[src/rtl/lsu_controller.sv]
// ---------------------------------------------------------------------------
// lsu_controller
//
// Multi-cycle load/store sequencer between the RV32I execute stage and a
// req/ack data-memory bus. Each load or store accepted in IDLE becomes one
// bus transaction. The PC is stalled until the transaction completes, and a
// sign- or zero-extended load result is then presented for writeback.
//
// Optional build macro:
//   LSU_TIMEOUT_EN - abort a transaction that has had no bus_ack for
//                    TIMEOUT_CYCLES REQ cycles. The abort returns a zero load
//                    result and pulses bus_err for one cycle. Without the
//                    macro, REQ waits indefinitely and bus_err is tied low.
//
// Ports:
//   clk, rst           clock (rising edge), asynchronous active-high reset
//   mem_rden, mem_wren load / store strobes from decode (store has priority)
//   funct3             access width [1:0] and unsigned-load flag [2]
//   addr               effective address from the ALU
//   st_data            store data (rs2)
//   stall              hold PC and register-file write (combinational)
//   misalign           access not naturally aligned (combinational)
//   ld_data            extended load result, valid while in DONE
//   bus_req/we/addr/wdata/be   registered bus request fields
//   bus_ack, bus_rdata bus completion and read data (same cycle)
//   bus_err            one-cycle timeout pulse (LSU_TIMEOUT_EN only)
// ---------------------------------------------------------------------------
module lsu_controller #(
    parameter int ADDR_W         = 32,
    parameter int TIMEOUT_CYCLES = 16
) (
    input  logic              clk,
    input  logic              rst,
    input  logic              mem_rden,
    input  logic              mem_wren,
    input  logic [2:0]        funct3,
    input  logic [ADDR_W-1:0] addr,
    input  logic [31:0]       st_data,
    output logic              stall,
    output logic              misalign,
    output logic [31:0]       ld_data,
    output logic              bus_req,
    output logic              bus_we,
    output logic [ADDR_W-1:0] bus_addr,
    output logic [31:0]       bus_wdata,
    output logic [3:0]        bus_be,
    input  logic              bus_ack,
    input  logic [31:0]       bus_rdata,
    output logic              bus_err
);

    typedef enum logic [1:0] {
        IDLE = 2'd0,
        REQ  = 2'd1,
        DONE = 2'd2
    } state_t;

    // Access size encoding used internally (funct3[1:0], with 11 folded into word)
    localparam logic [1:0] SZ_BYTE = 2'b00;
    localparam logic [1:0] SZ_HALF = 2'b01;
    localparam logic [1:0] SZ_WORD = 2'b10;

    // -----------------------------------------------------------------------
    // Helper functions
    // -----------------------------------------------------------------------
    function automatic logic [3:0] calc_be(input logic [1:0] size,
                                           input logic [1:0] lane);
        logic [3:0] be;
        case (size)
            SZ_BYTE: be = 4'b0001 << lane;
            SZ_HALF: be = lane[1] ? 4'b1100 : 4'b0011;
            default: be = 4'b1111;
        endcase
        return be;
    endfunction

    function automatic logic [31:0] calc_wdata(input logic [1:0]  size,
                                               input logic [31:0] data);
        logic [31:0] wd;
        case (size)
            SZ_BYTE: wd = {4{data[7:0]}};
            SZ_HALF: wd = {2{data[15:0]}};
            default: wd = data;
        endcase
        return wd;
    endfunction

    function automatic logic [31:0] ld_extend(input logic [31:0] rdata,
                                              input logic [1:0]  size,
                                              input logic [1:0]  lane,
                                              input logic        uns);
        logic [7:0]  b;
        logic [15:0] h;
        logic [31:0] res;
        case (lane)
            2'd0:    b = rdata[7:0];
            2'd1:    b = rdata[15:8];
            2'd2:    b = rdata[23:16];
            default: b = rdata[31:24];
        endcase
        h = lane[1] ? rdata[31:16] : rdata[15:0];
        case (size)
            SZ_BYTE: res = uns ? {24'd0, b} : {{24{b[7]}}, b};
            SZ_HALF: res = uns ? {16'd0, h} : {{16{h[15]}}, h};
            default: res = rdata;
        endcase
        return res;
    endfunction

    // -----------------------------------------------------------------------
    // Request decode
    // -----------------------------------------------------------------------
    logic       access;
    logic [1:0] size;

    assign access   = mem_rden | mem_wren;
    assign size     = funct3[1] ? SZ_WORD : funct3[1:0];
    assign misalign = access & (((size == SZ_HALF) & addr[0]) |
                                ((size == SZ_WORD) & (|addr[1:0])));

    // -----------------------------------------------------------------------
    // State and registered bus fields
    // -----------------------------------------------------------------------
    state_t            state_q, state_d;
    logic              bus_req_q, bus_req_d;
    logic              bus_we_q, bus_we_d;
    logic [ADDR_W-1:0] bus_addr_q, bus_addr_d;
    logic [31:0]       bus_wdata_q, bus_wdata_d;
    logic [3:0]        bus_be_q, bus_be_d;
    logic [31:0]       ld_data_q, ld_data_d;
    // Load shaping info kept from IDLE for use when read data arrives
    logic [1:0]        size_q, size_d;
    logic [1:0]        lane_q, lane_d;
    logic              uns_q, uns_d;

`ifdef LSU_TIMEOUT_EN
    localparam int CNT_W = (TIMEOUT_CYCLES > 1) ? $clog2(TIMEOUT_CYCLES) : 1;
    localparam logic [CNT_W-1:0] CNT_LAST = CNT_W'(TIMEOUT_CYCLES - 1);

    logic [CNT_W-1:0] cnt_q, cnt_d;
    logic             bus_err_q, bus_err_d;
`endif

    always_comb begin
        state_d     = state_q;
        bus_req_d   = bus_req_q;
        bus_we_d    = bus_we_q;
        bus_addr_d  = bus_addr_q;
        bus_wdata_d = bus_wdata_q;
        bus_be_d    = bus_be_q;
        ld_data_d   = ld_data_q;
        size_d      = size_q;
        lane_d      = lane_q;
        uns_d       = uns_q;
`ifdef LSU_TIMEOUT_EN
        cnt_d       = cnt_q;
        bus_err_d   = 1'b0;
`endif

        case (state_q)
            IDLE: begin
                if (access && !misalign) begin
                    state_d     = REQ;
                    bus_req_d   = 1'b1;
                    bus_we_d    = mem_wren;
                    bus_addr_d  = {addr[ADDR_W-1:2], 2'b00};
                    bus_be_d    = calc_be(size, addr[1:0]);
                    bus_wdata_d = calc_wdata(size, st_data);
                    size_d      = size;
                    lane_d      = addr[1:0];
                    uns_d       = funct3[2];
`ifdef LSU_TIMEOUT_EN
                    cnt_d       = '0;
`endif
                end
            end

            REQ: begin
                // Ack is checked first so an ack on the last counted cycle
                // still completes normally.
                if (bus_ack) begin
                    state_d   = DONE;
                    bus_req_d = 1'b0;
                    if (!bus_we_q) begin
                        ld_data_d = ld_extend(bus_rdata, size_q, lane_q, uns_q);
                    end
                end
`ifdef LSU_TIMEOUT_EN
                else if (cnt_q == CNT_LAST) begin
                    state_d   = DONE;
                    bus_req_d = 1'b0;
                    ld_data_d = 32'd0;
                    bus_err_d = 1'b1;
                end else begin
                    cnt_d = cnt_q + 1'b1;
                end
`endif
            end

            DONE: begin
                state_d = IDLE;
            end

            default: begin
                state_d = IDLE;
            end
        endcase
    end

    always_ff @(posedge clk or posedge rst) begin
        if (rst) begin
            state_q     <= IDLE;
            bus_req_q   <= 1'b0;
            bus_we_q    <= 1'b0;
            bus_addr_q  <= '0;
            bus_wdata_q <= 32'd0;
            bus_be_q    <= 4'd0;
            ld_data_q   <= 32'd0;
            size_q      <= 2'd0;
            lane_q      <= 2'd0;
            uns_q       <= 1'b0;
        end else begin
            state_q     <= state_d;
            bus_req_q   <= bus_req_d;
            bus_we_q    <= bus_we_d;
            bus_addr_q  <= bus_addr_d;
            bus_wdata_q <= bus_wdata_d;
            bus_be_q    <= bus_be_d;
            ld_data_q   <= ld_data_d;
            size_q      <= size_d;
            lane_q      <= lane_d;
            uns_q       <= uns_d;
        end
    end

`ifdef LSU_TIMEOUT_EN
    always_ff @(posedge clk or posedge rst) begin
        if (rst) begin
            cnt_q     <= '0;
            bus_err_q <= 1'b0;
        end else begin
            cnt_q     <= cnt_d;
            bus_err_q <= bus_err_d;
        end
    end

    assign bus_err = bus_err_q;
`else
    assign bus_err = 1'b0;
`endif

    // -----------------------------------------------------------------------
    // Outputs
    // -----------------------------------------------------------------------
    // DONE deliberately does not stall, so the core commits and moves on.
    assign stall     = ((state_q == IDLE) & access & ~misalign) | (state_q == REQ);
    assign ld_data   = ld_data_q;
    assign bus_req   = bus_req_q;
    assign bus_we    = bus_we_q;
    assign bus_addr  = bus_addr_q;
    assign bus_wdata = bus_wdata_q;
    assign bus_be    = bus_be_q;

endmodule

[config.mk]
export PLATFORM = ihp-sg13g2
export DESIGN_NAME = lsu_controller
export DESIGN_NICKNAME = d
export VERILOG_FILES = /design/src/rtl/lsu_controller.sv
export SDC_FILE = /design/constraint.sdc
export NUM_CORES = 1
export LEC_CHECK = 0
export BUFFER_PORTS_ARGS = -buffer_cell sg13g2_buf_4
export CORE_UTILIZATION = 28
export CTS_CLUSTER_SIZE = 4
export DETAILED_ROUTE_END_ITERATION = 8
export MAX_ROUTING_LAYER = Metal4
export PLACE_DENSITY = 0.55
export SLEW_MARGIN = 20
export SYNTH_ARGS = -nofsm -noshare
export SYNTH_HDL_FRONTEND = slang
export SYNTH_SLANG_ARGS = --single-unit
[constraint.sdc]
create_clock -name clk -period 2.85 [get_ports clk]
set_input_delay 0 -clock clk [delete_from_list [all_inputs] [get_ports clk]]
set_output_delay 0 -clock clk [all_outputs]
set_load 0.03 [all_outputs]
== Word level (Yosys, flattened, before mapping) ==
Cells that the tools add are included.
Storage, ports and cells
  word-level logic and storage cells: 56
  output and inout bits: 105
  bits in registers: 107
  input bits: 104
Cells by class
  mux-type cells: 15
  shift-type cells: 1
  equality and inequality tests: 8
  reductions and logical operators: 12
  bitwise logic cells: 10
Operator list (number)
  $pmux W32 S2: 2
  $mux W32: 2
  $pmux W8 S3: 1
  $mux W16: 1
  $eq A2 B1 Y1 const B: 4
  $logic_not A2 Y1: 4
  $pmux W4 S2: 1
  $mux W2: 3
  $reduce_and A3 Y1: 2
  $and A1 B1 Y1: 5
  $eq A2 B2 Y1 const B: 2
  $mux W4: 1
  $ne A2 B2 Y1 const B: 2
  $pmux W2 S2: 1
  $reduce_and A2 Y1: 2
  $shl A1 B2 Y4 const A: 1
  $or A1 B1 Y1: 3
  $mux W1: 2
  $not A1 Y1: 2
  $pmux W1 S2: 1
  $reduce_bool A2 Y1: 1
  $reduce_or A2 Y1: 1
  $logic_and A1 B1 Y1: 1
  $logic_not A1 Y1: 1

== Logic depth before layout (Yosys ltp) ==
Gate-level depths: netlist of the first run.
  depth in word-level cells: 9
  depth in mapped cells: 8
  mapped depth without buffers: 4

== Worst setup path before layout of the first run ==
OpenSTA, ideal clock, no wires.
  path kind: reg-to-reg
  start point: reg lane_q[1]
  end point: reg ld_data_q[16] (netlist: ld_data[16])
  library setup time: 127 ps
  slack: 1879 ps
  arrival time: 843 ps
  stages on the path, launching flop included: 8
  data required time: 2723 ps
  path buffers: 3
  clock period less this slack: 971 ps
  cell sequence: dfrbpq_1 buf_4 mux2_1 mux2_1 nand3_1 buf_2 buf_2 nand3_1
Between the ends
  cells in the longest elaborated chain, start to end: 4
  elaborated cells on any way between the ends: 8
  classes of those cells: eq/ne (2); mux (5); reduce/logical (1)
RTL lines
  from (decl): RTL line 133  | logic [1:0] lane_q, lane_d;
  from (signal assigned): RTL line 231  | lane_q <= lane_d;
  $eq A2 B2 Y1, or another cell as far along: RTL line 95  | case (lane)
  $pmux W8 S3: RTL line 95
  $mux W32: RTL line 103  | SZ_BYTE: res = uns ? {24'd0, b} : {{24{b[7]}}, b};
  $pmux W32 S2 *: RTL line 102  | case (size)
  to (signal assigned): RTL line 229  | ld_data_q <= ld_data_d;
  to (decl): RTL line 130  | logic [31:0] ld_data_q, ld_data_d;
Every way passes the cells marked *; elsewhere a longest branch is shown, timed or not.
A chain may end at the register's enable or synchronous reset.

== Worst setup path after layout of the first run ==
  start point: reg state_q[0]
  end point: reg ld_data_q[0] (netlist: ld_data[0])
Between the ends
  cells in the longest elaborated chain, start to end: 2
RTL lines
  from (decl): RTL line 124  | state_t state_q, state_d;
  from (signal assigned): RTL line 223  | state_q <= state_d;
  $eq A2 B1 Y1: RTL line 160  | case (state_q)
  $reduce_and A3 Y1 (no line)
Every way passes these cells.

==> results of run 1 <==
==> layout make-up <==
cell class,count,area [µm²],area share [%]
Sequential cell,107,5240,35.7
Timing Repair Buffer,374,5170,35.2
Multi-Input combinational cell,309,3340,22.8
Clock buffer,17,749,5.10
Inverter,24,131,0.890
Clock inverter,5,27.2,0.185
Tie cell,3,21.8,0.148
==> metrics by stage <==
stage	cells	hold WS [ns]	util, %
6_report	839	0.0216	45.9
3_3_place_gp	710	0.168	38.0
3_5_place_dp	710	0.170	38.0
2_1_floorplan	483	0.0814	-
4_1_cts	839	0.000201	45.9
5_1_grt	839	0.00311	45.9
==> cells by family after synthesis <==
group / after synthesis / synth area share [%]
and+or+nand+nor: 146 / 13.5
DFF: 107 / 57.4
AOI/OAI and AO/OA: 104 / 11.2
buffers and inverters: 64 / 5.94
muxes: 59 / 11.9
other: 1 / 0.0795
==> timing repair <==
action | CTS | global route
hold endpoints to repair | 103 | 0
hold buffers | 107 | 0
resized for setup | 0 | 0
==> critical path, delay by kind of cell (launching register included) <==
family | cells | cell delay [ns]
buf+inv | 5 | 1.02
simple gates | 3 | 0.41
compound gates | 1 | 0.06
flops | 1 | 0.20
==> metal layers <==
layer / part of all wire (%) / up-vias / global-route usage, %
Metal5: 0 / - / -
Metal2: 52 / 2183 / 17.7
Metal3: 47 / 62 / 12.2
Metal1: - / 2461 / -
Metal4: 1.3 / 0 / 0
==> state kept, by name (all words and copies together), names as in the netlist <==
register / count
bus_req: 1
state_q: 2
bus_be: 4
ld_data: 32
size_q: 2
bus_we: 1
uns_q: 1
lane_q: 2
bus_wdata: 32
bus_addr: 30
==> cell usage after synthesis <==
master | number | share of area (%)
nor2b_1 | 24 | 2.4
nand4_1 | 1 | 0.12
mux4_1 | 1 | 0.42
a221oi_1 | 8 | 1.3
mux2_1 | 58 | 12
nor2_1 | 14 | 1.1
nand2b_1 | 11 | 1.1
and2_1 | 1 | 0.099
nor3_1 | 4 | 0.40
o21ai_1 | 52 | 5.2
a21oi_1 | 27 | 2.7
buf_1 | 19 | 1.5
buf_2 | 9 | 0.89
inv_1 | 24 | 1.4
dfrbpq_1 | 107 | 57
nand3b_1 | 1 | 0.14
or2_1 | 3 | 0.30
buf_4 | 10 | 1.6
a21oi_2 | 1 | 0.16
tielo | 1 | 0.079
a22oi_1 | 16 | 1.9
nor2_2 | 3 | 0.36
nand3_1 | 40 | 4.0
nand2_1 | 44 | 3.5
buf_8 | 2 | 0.52
==> worst paths after layout <==
check | start | endpoint | slack [ns] | cells past startpoint
min | st_data[9] | bus_wdata[9]$_DFFE_PP0P_ | 0.02 | 3
max reg2reg | state_q[0]$_DFFE_PP0P_ | ld_data[0]$_DFFE_PP0P_ | 1.05 | 9
min in group asynchronous | rst | bus_addr[26]$_DFFE_PP0P_ | 0.03 | 2
max | state_q[0]$_DFFE_PP0P_ | ld_data[0]$_DFFE_PP0P_ | 1.05 | 9
max in group asynchronous | rst | bus_wdata[17]$_DFFE_PP0P_ | 2.05 | 5
min reg2reg | bus_be[2]$_DFFE_PP0P_ | bus_be[2]$_DFFE_PP0P_ | 0.29 | 2
==> power groups by stage <==
stage          registers [mW]  logic [mW]  clock network (mW)
2_1_floorplan            3.63       0.656                   0
3_3_place_gp             3.17        2.15                   0
3_5_place_dp             3.17        2.18                   0
4_1_cts                  3.16        2.33                1.31
5_1_grt                  3.21        2.46                1.36
6_report                 3.15        2.31                1.28
==> results_dict.tcl, run 1 <==
set metrics [dict create \
    clk_path_buf_depth 2 \
    die_w_um 216 \
    violations "fanout limit" \
    yosysWarnings 1 \
    grt_start_max_net_pins 17 \
    port_buffers 205 \
    hold_viol 0 \
    worst_slack_ns 1.05 \
    mostFrequentLayoutCells "buf_4 (205), dfrbpq_1 (107), dlygate4sd3_1 (107)" \
    fin_skew_ns 0.00427 \
    start_util_pct 28.6 \
    crit_type "flop to flop" \
    rsz0062_at_grt "no" \
    worstSetupEndpointType "flop" \
    cts_root_buf "buf_8" \
    p_sw_mw 1.88 \
    status "complete, but fails checks" \
    combPwrFrac_pct 34.3 \
    tightest_slew_ns 0.392 \
    peakVddDrop_v 0.00416 \
    critPathMaxFanout 7 \
    syn_area_mm2 0.00913 \
    metal2_length_mm 13.3 \
    crit_slowest_cell "dlygate4sd3_1" \
    cpMostUsedCell "buf_1" \
    place_congestion 0.733 \
    grt_pass1_vias 5184 \
    synth_cell_types 25 \
    via_count 4706 \
    tap_cells 0 \
    drv_fanout 1 \
    via_per_inst 5.61 \
    nFillCells 1820 \
    cts_tree "built" \
    grt_first_pass_wirelength_mm 38.1 \
    nets 940 \
    drtIter0Drc 242 \
    syn_inst 481 \
    dr.pass1.iters 4 \
    fin_crit_sh_pct 63.2 \
    relSlewSlack_pct 84.4 \
    wl_mm 25.4 \
    grt-ovfl-total 0 \
    remaining_drc_errors 0 \
    syn_area_per_cell_um2 19.0 \
    cts_setup_buffers 0 \
    powerDensity_mw_per_mm2 459 \
    path_clk_slew_ns 0.03 \
    ioPinCount 209 \
    internal_power_mw 4.86 \
    wl_metal3_mm 11.8 \
    max_cap_viol_count 0 \
    rows 47 \
    wl_metal4_um 334 \
    dp_hpwl_mm 20.0 \
    insertion_delay_ns 0.30 \
    final_area_mm2 0.0147 \
    grt_antenna_before_repair 0 \
    drive_above_1_share_pct 26.9 \
    num_antenna_cells 0 \
    drv_slew 0 \
    pwr-share-seq_pct 46.8 \
    area_growth_syn_to_layout_pct 60.8 \
    antenna_left 0 \
    place_area_mm2 0.0122 \
    power_frac_clock_pct 19.0 \
    cp-start-kind "flop" \
    core_mm2 0.0320 \
    hold_class "input port to flop" \
    p_leak_nw 1230 \
    cp_cell_sequence "nand3b_1 > nor2_2 > buf_1 > buf_1 > buf_1 > buf_1 > nand3_1 > o21ai_1 > dlygate4sd3_1" \
    dp_slack_ns 1.38 \
    clock_sinks 107 \
    max_stage_delay_ns 0.38 \
    arrival_ns 1.98 \
    wl_per_cell_um 30.3 \
    die_area_mm2 0.0465 \
    numCtsBuffers 17 \
    critical_path_required_ns 3.03 \
    synth_seq_cells 107 \
    htree_levels 4 \
    p_sw_share_pct 27.9 \
    max_freq_mhz 555 \
    min_period_ns 1.80 \
    total_power_mw 6.74 \
    setup_tns_ns 0 \
    fp.dieH_um 216 \
    track_usage_pct 10.1 \
    synth_seq_area_share_pct 57.4 \
    final-setup-viol-count 0 \
    final_common_cell "buf_4" \
]
Note: power is estimated with default switching activity, not from simulation.
==> inputs of run 2 (changes only) <==
- ABC_AREA: unset -> 1
- clock period: 2.85 -> 1.7 ns (I/O delays scaled with it)
==> results_dict.tcl, run 2 <==
set metrics [dict create \
    final-setup-viol-count 0 \
    synth_most_common_cell "dfrbpq_1" \
    crit_type "input port to flop" \
    synth_seq_area_share_pct 55.7 \
    synthTopCellsByArea "dfrbpq_1 (56%), mux2_1 (6.9%), o21ai_1 (6.8%)" \
    netlist_top_cells_count "dfrbpq_1 (107), nand2_1 (77), o21ai_1 (70), inv_1 (50), nor2_1 (44)" \
    grt_pass1_vias 5357 \
    max_stage_delay_ns 0.38 \
    synth_cell_types 24 \
    p_sw_share_pct 28.5 \
    via_per_inst 5.38 \
    num_antenna_cells 0 \
    final_common_cell "buf_4" \
    setup_tns_ns 0 \
    crit_buf_inv 7 \
    track_usage_pct 9.99 \
    core_mm2 0.0332 \
    yosysTopAreaCell "dfrbpq_1" \
    crit_slowest_cell "dlygate4sd3_1" \
    antenna_left 0 \
    yosysWarnings 1 \
    cts_root_buf "buf_8" \
    critical_path_required_ns 1.88 \
    tightest_slew_ns 0.355 \
    start_util_pct 28.3 \
    p_leak_nw 1290 \
    power_frac_clock_pct 19.1 \
    max_freq_mhz 655 \
    drive_above_1_share_pct 26.9 \
    path_clk_slew_ns 0.03 \
    status "complete, but fails checks" \
    synth_top_area_share_pct 55.7 \
    drtIter0Drc 276 \
    rows 48 \
    min_period_ns 1.53 \
    grt_start_max_net_pins 17 \
    violations "hold timing, fanout limit" \
    grt_first_pass_wirelength_mm 38.4 \
    port_buffers 205 \
    cp-start-kind "input port" \
    nFillCells 1975 \
    place_congestion 0.707 \
    dp_hpwl_mm 20.3 \
    drv_fanout 1 \
    synth_top_flop_cell "dfrbpq_1" \
    tap_cells 0 \
    mostFrequentLayoutCells "buf_4 (208), dfrbpq_1 (107), dlygate4sd3_1 (85)" \
    insertion_delay_ns 0.30 \
    max_cap_viol_count 0 \
    hold_ws_ns -0.00686 \
    clock_sinks 107 \
    p_sw_mw 3.26 \
    rsz0062_at_grt "no" \
    wl_per_cell_um 28.2 \
    die_area_mm2 0.0476 \
    relSlewSlack_pct 85.8 \
    numCtsBuffers 17 \
    pwr-share-seq_pct 45.9 \
    fp.dieH_um 218 \
    grt-ovfl-total 0 \
    dr.pass1.iters 4 \
    crit_family "buffers and inverters" \
    grt_antenna_before_repair 0 \
    combPwrFrac_pct 35.0 \
    ioPinCount 209 \
    fin_skew_ns 0.00316 \
    syn_inst 558 \
    htree_levels 4 \
    die_w_um 218 \
    hold_class "input port to flop" \
    remaining_drc_errors 0 \
    wl_mm 25.5 \
    area_growth_syn_to_layout_pct 56.2 \
    nets 1005 \
    clk_path_buf_depth 2 \
    synth_seq_cells 107 \
    internal_power_mw 8.17 \
    worstSetupEndpointType "flop" \
    critPathMaxFanout 6 \
    peakVddDrop_v 0.0105 \
    syn_area_per_cell_um2 16.9 \
    drv_slew 0 \
    via_count 4861 \
    fin_crit_sh_pct 89.8 \
    cp_cell_sequence "dlygate4sd3_1 > buf_4 > inv_4 > nand2_2 > a22oi_1 > nand2_2 > buf_4 > buf_1 > buf_1 > a21oi_1 > a21oi_1 > dlygate4sd3_1" \
    powerDensity_mw_per_mm2 778 \
    hold_viol 1 \
    syn_area_mm2 0.00941 \
    final_cells 904 \
    arrival_ns 1.71 \
    dp.cells 795 \
    cts_tree "built" \
]
[run 2: cell types whose count changed after synthesis, sizes merged, moves of 22 or more]
cell | previous run | this run
nand3 | 40 | 8
nor3 | 4 | 27
nor2 | 17 | 45
nand2 | 44 | 79
mux2 | 58 | 36
inv | 24 | 53
[run 2: repair_timing]
item                                   in CTS  in global routing
setup endpoints to repair                   0                  2
resized for setup                           0                  0
hold buffers                               85                  0
setup buffers                               0                  2
endpoints found under the hold margin      80                  0
[run 2: tightest hold or removal path, delay by kind of cell]
| family | cells | cell delay [ns] |
|---|---|---|
| simple gates | 1 | 0.06 |
| buf+inv | 1 | 0.08 |
| compound gates | 2 | 0.12 |
[run 2: power by group through the flow]
stage | logic, mW | clock network, mW | registers (mW)
floorplan | 1.24 | 0 | 6.06
global placement | 3.81 | 0 | 5.29
detailed placement | 3.84 | 0 | 5.27
CTS | 4.04 | 2.23 | 5.26
global route | 4.30 | 2.31 | 5.34
finish | 4.00 | 2.18 | 5.24
[run 2: cell families after synthesis]
| kind of cell | synth area share (%) |
|---|---|
| and+or+nand+nor | 18.1 |
| buffers and inverters | 7.41 |
| muxes | 6.94 |
| AOI/OAI and AO/OA | 11.7 |
| DFF | 55.7 |
| other | 0.0772 |
[run 2: routing by layer]
layer	wire, µm	vias up	global-route usage, %
Metal5	0	-	-
Metal4	303	0	0
Metal3	12000	57	12.0
Metal2	13200	2197	17.4
Metal1	-	2607	-
[run 2: through the flow]
| step | utilization [%] | setup slack, ns | total power [mW] | hold slack, ns | instance area, µm² |
|---|---|---|---|---|---|
| after floorplan | - | 0.555 | 7.30 | 0.0813 | 9420 |
| after global placement | 37.7 | 0.418 | 9.10 | 0.167 | 12500 |
| after detailed placement | 37.7 | 0.372 | 9.10 | 0.163 | 12500 |
| after CTS | 44.2 | 0.118 | 11.5 | 0.000250 | 14700 |
| after global routing | 44.3 | 0.0523 | 11.9 | 0.0116 | 14700 |
| final | 44.3 | 0.173 | 11.4 | -0.00686 | 14700 |
[run 2: cell type report]
class	count	area, µm²	area share, %
Sequential cell	107	5240	35.7
Timing Repair Buffer	356	4880	33.2
Multi-Input combinational cell	363	3460	23.6
Clock buffer	17	749	5.10
Inverter	53	307	2.09
Clock inverter	5	27.2	0.185
Tie cell	3	21.8	0.148
[run 2: final timing paths]
path | end | cells after the start | startpoint | slack [ns]
max reg2reg | bus_wdata[17]$_DFFE_PP0P_ | 8 | state_q[0]$_DFFE_PP0P_ | 0.28
min | bus_wdata[15]$_DFFE_PP0P_ | 4 | funct3[0] | -0.007
max | bus_wdata[17]$_DFFE_PP0P_ | 12 | funct3[1] | 0.17
min in group asynchronous | bus_addr[20]$_DFFE_PP0P_ | 3 | rst | 0.08
min reg2reg | ld_data[5]$_DFFE_PP0P_ | 2 | ld_data[5]$_DFFE_PP0P_ | 0.29
max in group asynchronous | bus_addr[5]$_DFFE_PP0P_ | 5 | rst | 1.17
==> inputs of run 3 (changes only) <==
- ABC_AREA: 1 -> unset
==> results_dict.tcl, run 3 (synthesis results as in run 1) <==
set metrics [dict create \
    fin_skew_ns 0.00282 \
    max_freq_mhz 632 \
    num_antenna_cells 0 \
    powerDensity_mw_per_mm2 764 \
    via_count 4682 \
    core_mm2 0.0320 \
    numCtsBuffers 17 \
    dp_slack_ns 0.498 \
    max_cap_viol_count 0 \
    cts_tree "built" \
    wl_mm 25.7 \
    wl_per_cell_um 30.4 \
    violations "fanout limit" \
    port_buffers 205 \
    status "complete, but fails checks" \
    hold_path_depth 4 \
    min_period_ns 1.58 \
    worstSetupEndpointType "flop" \
    peakVddDrop_v 0.0102 \
    crit_family "buffers and inverters" \
    crit_cells 7 \
    worst_slack_ns 0.118 \
    htree_levels 4 \
    dp_hpwl_mm 20.0 \
    antenna_left 0 \
    tightest_slew_ns 0.408 \
    crit_type "flop to flop" \
    path_clk_slew_ns 0.03 \
    drtIter0Drc 196 \
    ff2ff_path_depth 7 \
    mostFrequentLayoutCells "buf_4 (206), dlygate4sd3_1 (111), dfrbpq_1 (107)" \
    critical_path_required_ns 1.88 \
    grt-ovfl-total 0 \
    total_power_mw 11.3 \
    final-setup-viol-count 0 \
    final_common_cell "buf_4" \
    metal2_length_mm 13.6 \
    grt_first_pass_wirelength_mm 38.4 \
    hold_ws_ns 0.0670 \
    insertion_delay_ns 0.30 \
    rsz0062_at_grt "no" \
    track_usage_pct 10.3 \
    rows 47 \
    start_util_pct 28.6 \
    grt_pass1_vias 5187 \
    final_cells 846 \
    grt_antenna_before_repair 0 \
    final_area_mm2 0.0148 \
    die_area_mm2 0.0465 \
    fp.dieH_um 216 \
    place_area_mm2 0.0122 \
    grt_start_max_net_pins 17 \
    via_per_inst 5.53 \
    drive_above_1_share_pct 27.5 \
    die_w_um 216 \
    clk_path_buf_depth 2 \
    dr.pass1.iters 4 \
    clock_sinks 107 \
    place_congestion 0.714 \
    cp_cell_sequence "nand3b_1 > nor2_2 > buf_2 > buf_1 > nand3_1 > o21ai_1 > dlygate4sd3_1" \
    ioPinCount 209 \
    hold_class "input port to flop" \
    area_growth_syn_to_layout_pct 62.1 \
    critPathMaxFanout 8 \
    crit_slowest_cell "dlygate4sd3_1" \
    dp.cells 713 \
    cts_root_buf "buf_8" \
    drv_slew 0 \
    remaining_drc_errors 0 \
    hold_viol 0 \
    fin_crit_sh_pct 93.1 \
    nets 947 \
    nFillCells 1842 \
    max_stage_delay_ns 0.40 \
    wl_metal3_mm 11.8 \
    p_leak_nw 1220 \
    tap_cells 0 \
    final_core_util_pct 46.3 \
    arrival_ns 1.76 \
    cp-start-kind "flop" \
    crit_buf_inv 3 \
    cts_setup_buffers 0 \
    relSlewSlack_pct 83.7 \
    setup_tns_ns 0 \
    wl_metal4_um 304 \
    drv_fanout 1 \
]
## run 3: final timing paths
| check | from | to | slack (ns) |
|---|---|---|---|
| max in group asynchronous | rst | ld_data[11]$_DFFE_PP0P_ | 0.76 |
| min in group asynchronous | rst | ld_data[19]$_DFFE_PP0P_ | 0.36 |
| max reg2reg | state_q[1]$_DFFE_PP0P_ | ld_data[2]$_DFFE_PP0P_ | 0.12 |
| min | bus_rdata[7] | ld_data[7]$_DFFE_PP0P_ | 0.07 |
| min reg2reg | bus_wdata[22]$_DFFE_PP0P_ | bus_wdata[22]$_DFFE_PP0P_ | 0.29 |
| max | state_q[1]$_DFFE_PP0P_ | ld_data[2]$_DFFE_PP0P_ | 0.12 |
## run 3: area by class of cell
| cell class | instances | area (µm²) | share of cell area (%) |
|---|---|---|---|
| clock buffer | 17 | 749 | 5.06 |
| clock inverter | 5 | 27.2 | 0.184 |
| inverter | 24 | 132 | 0.895 |
| multi-input combinational | 309 | 3340 | 22.6 |
| sequential | 107 | 5240 | 35.4 |
| tie | 3 | 21.8 | 0.147 |
| timing repair buffer | 381 | 5290 | 35.7 |
## run 3: power by group
group          switching (mW)  internal (mW)
Sequential              0.466           4.83
Clock                   0.724           1.42
Combinational            1.96           1.92
## run 3: metal layers
layer	part of all wire [%]	global-route usage, %	vias up
Metal2	53	17.9	2137
Metal5	0	-	-
Metal3	46	12.2	73
Metal4	1.2	0.162	0
Metal1	-	-	2472
## run 3: worst min-delay path: cells and delay by family
family                 cells  cell delay [ns]
buffers and inverters      2             0.09
AOI/OAI and AO/OA          1             0.11
muxes                      1             0.12
## run 3: repair_timing
item                                    4_1_cts  5_1_grt
gates resized for setup                       0        1
endpoints found under the setup margin        0        3
hold endpoints to repair                    107        0
hold buffers                                111        0
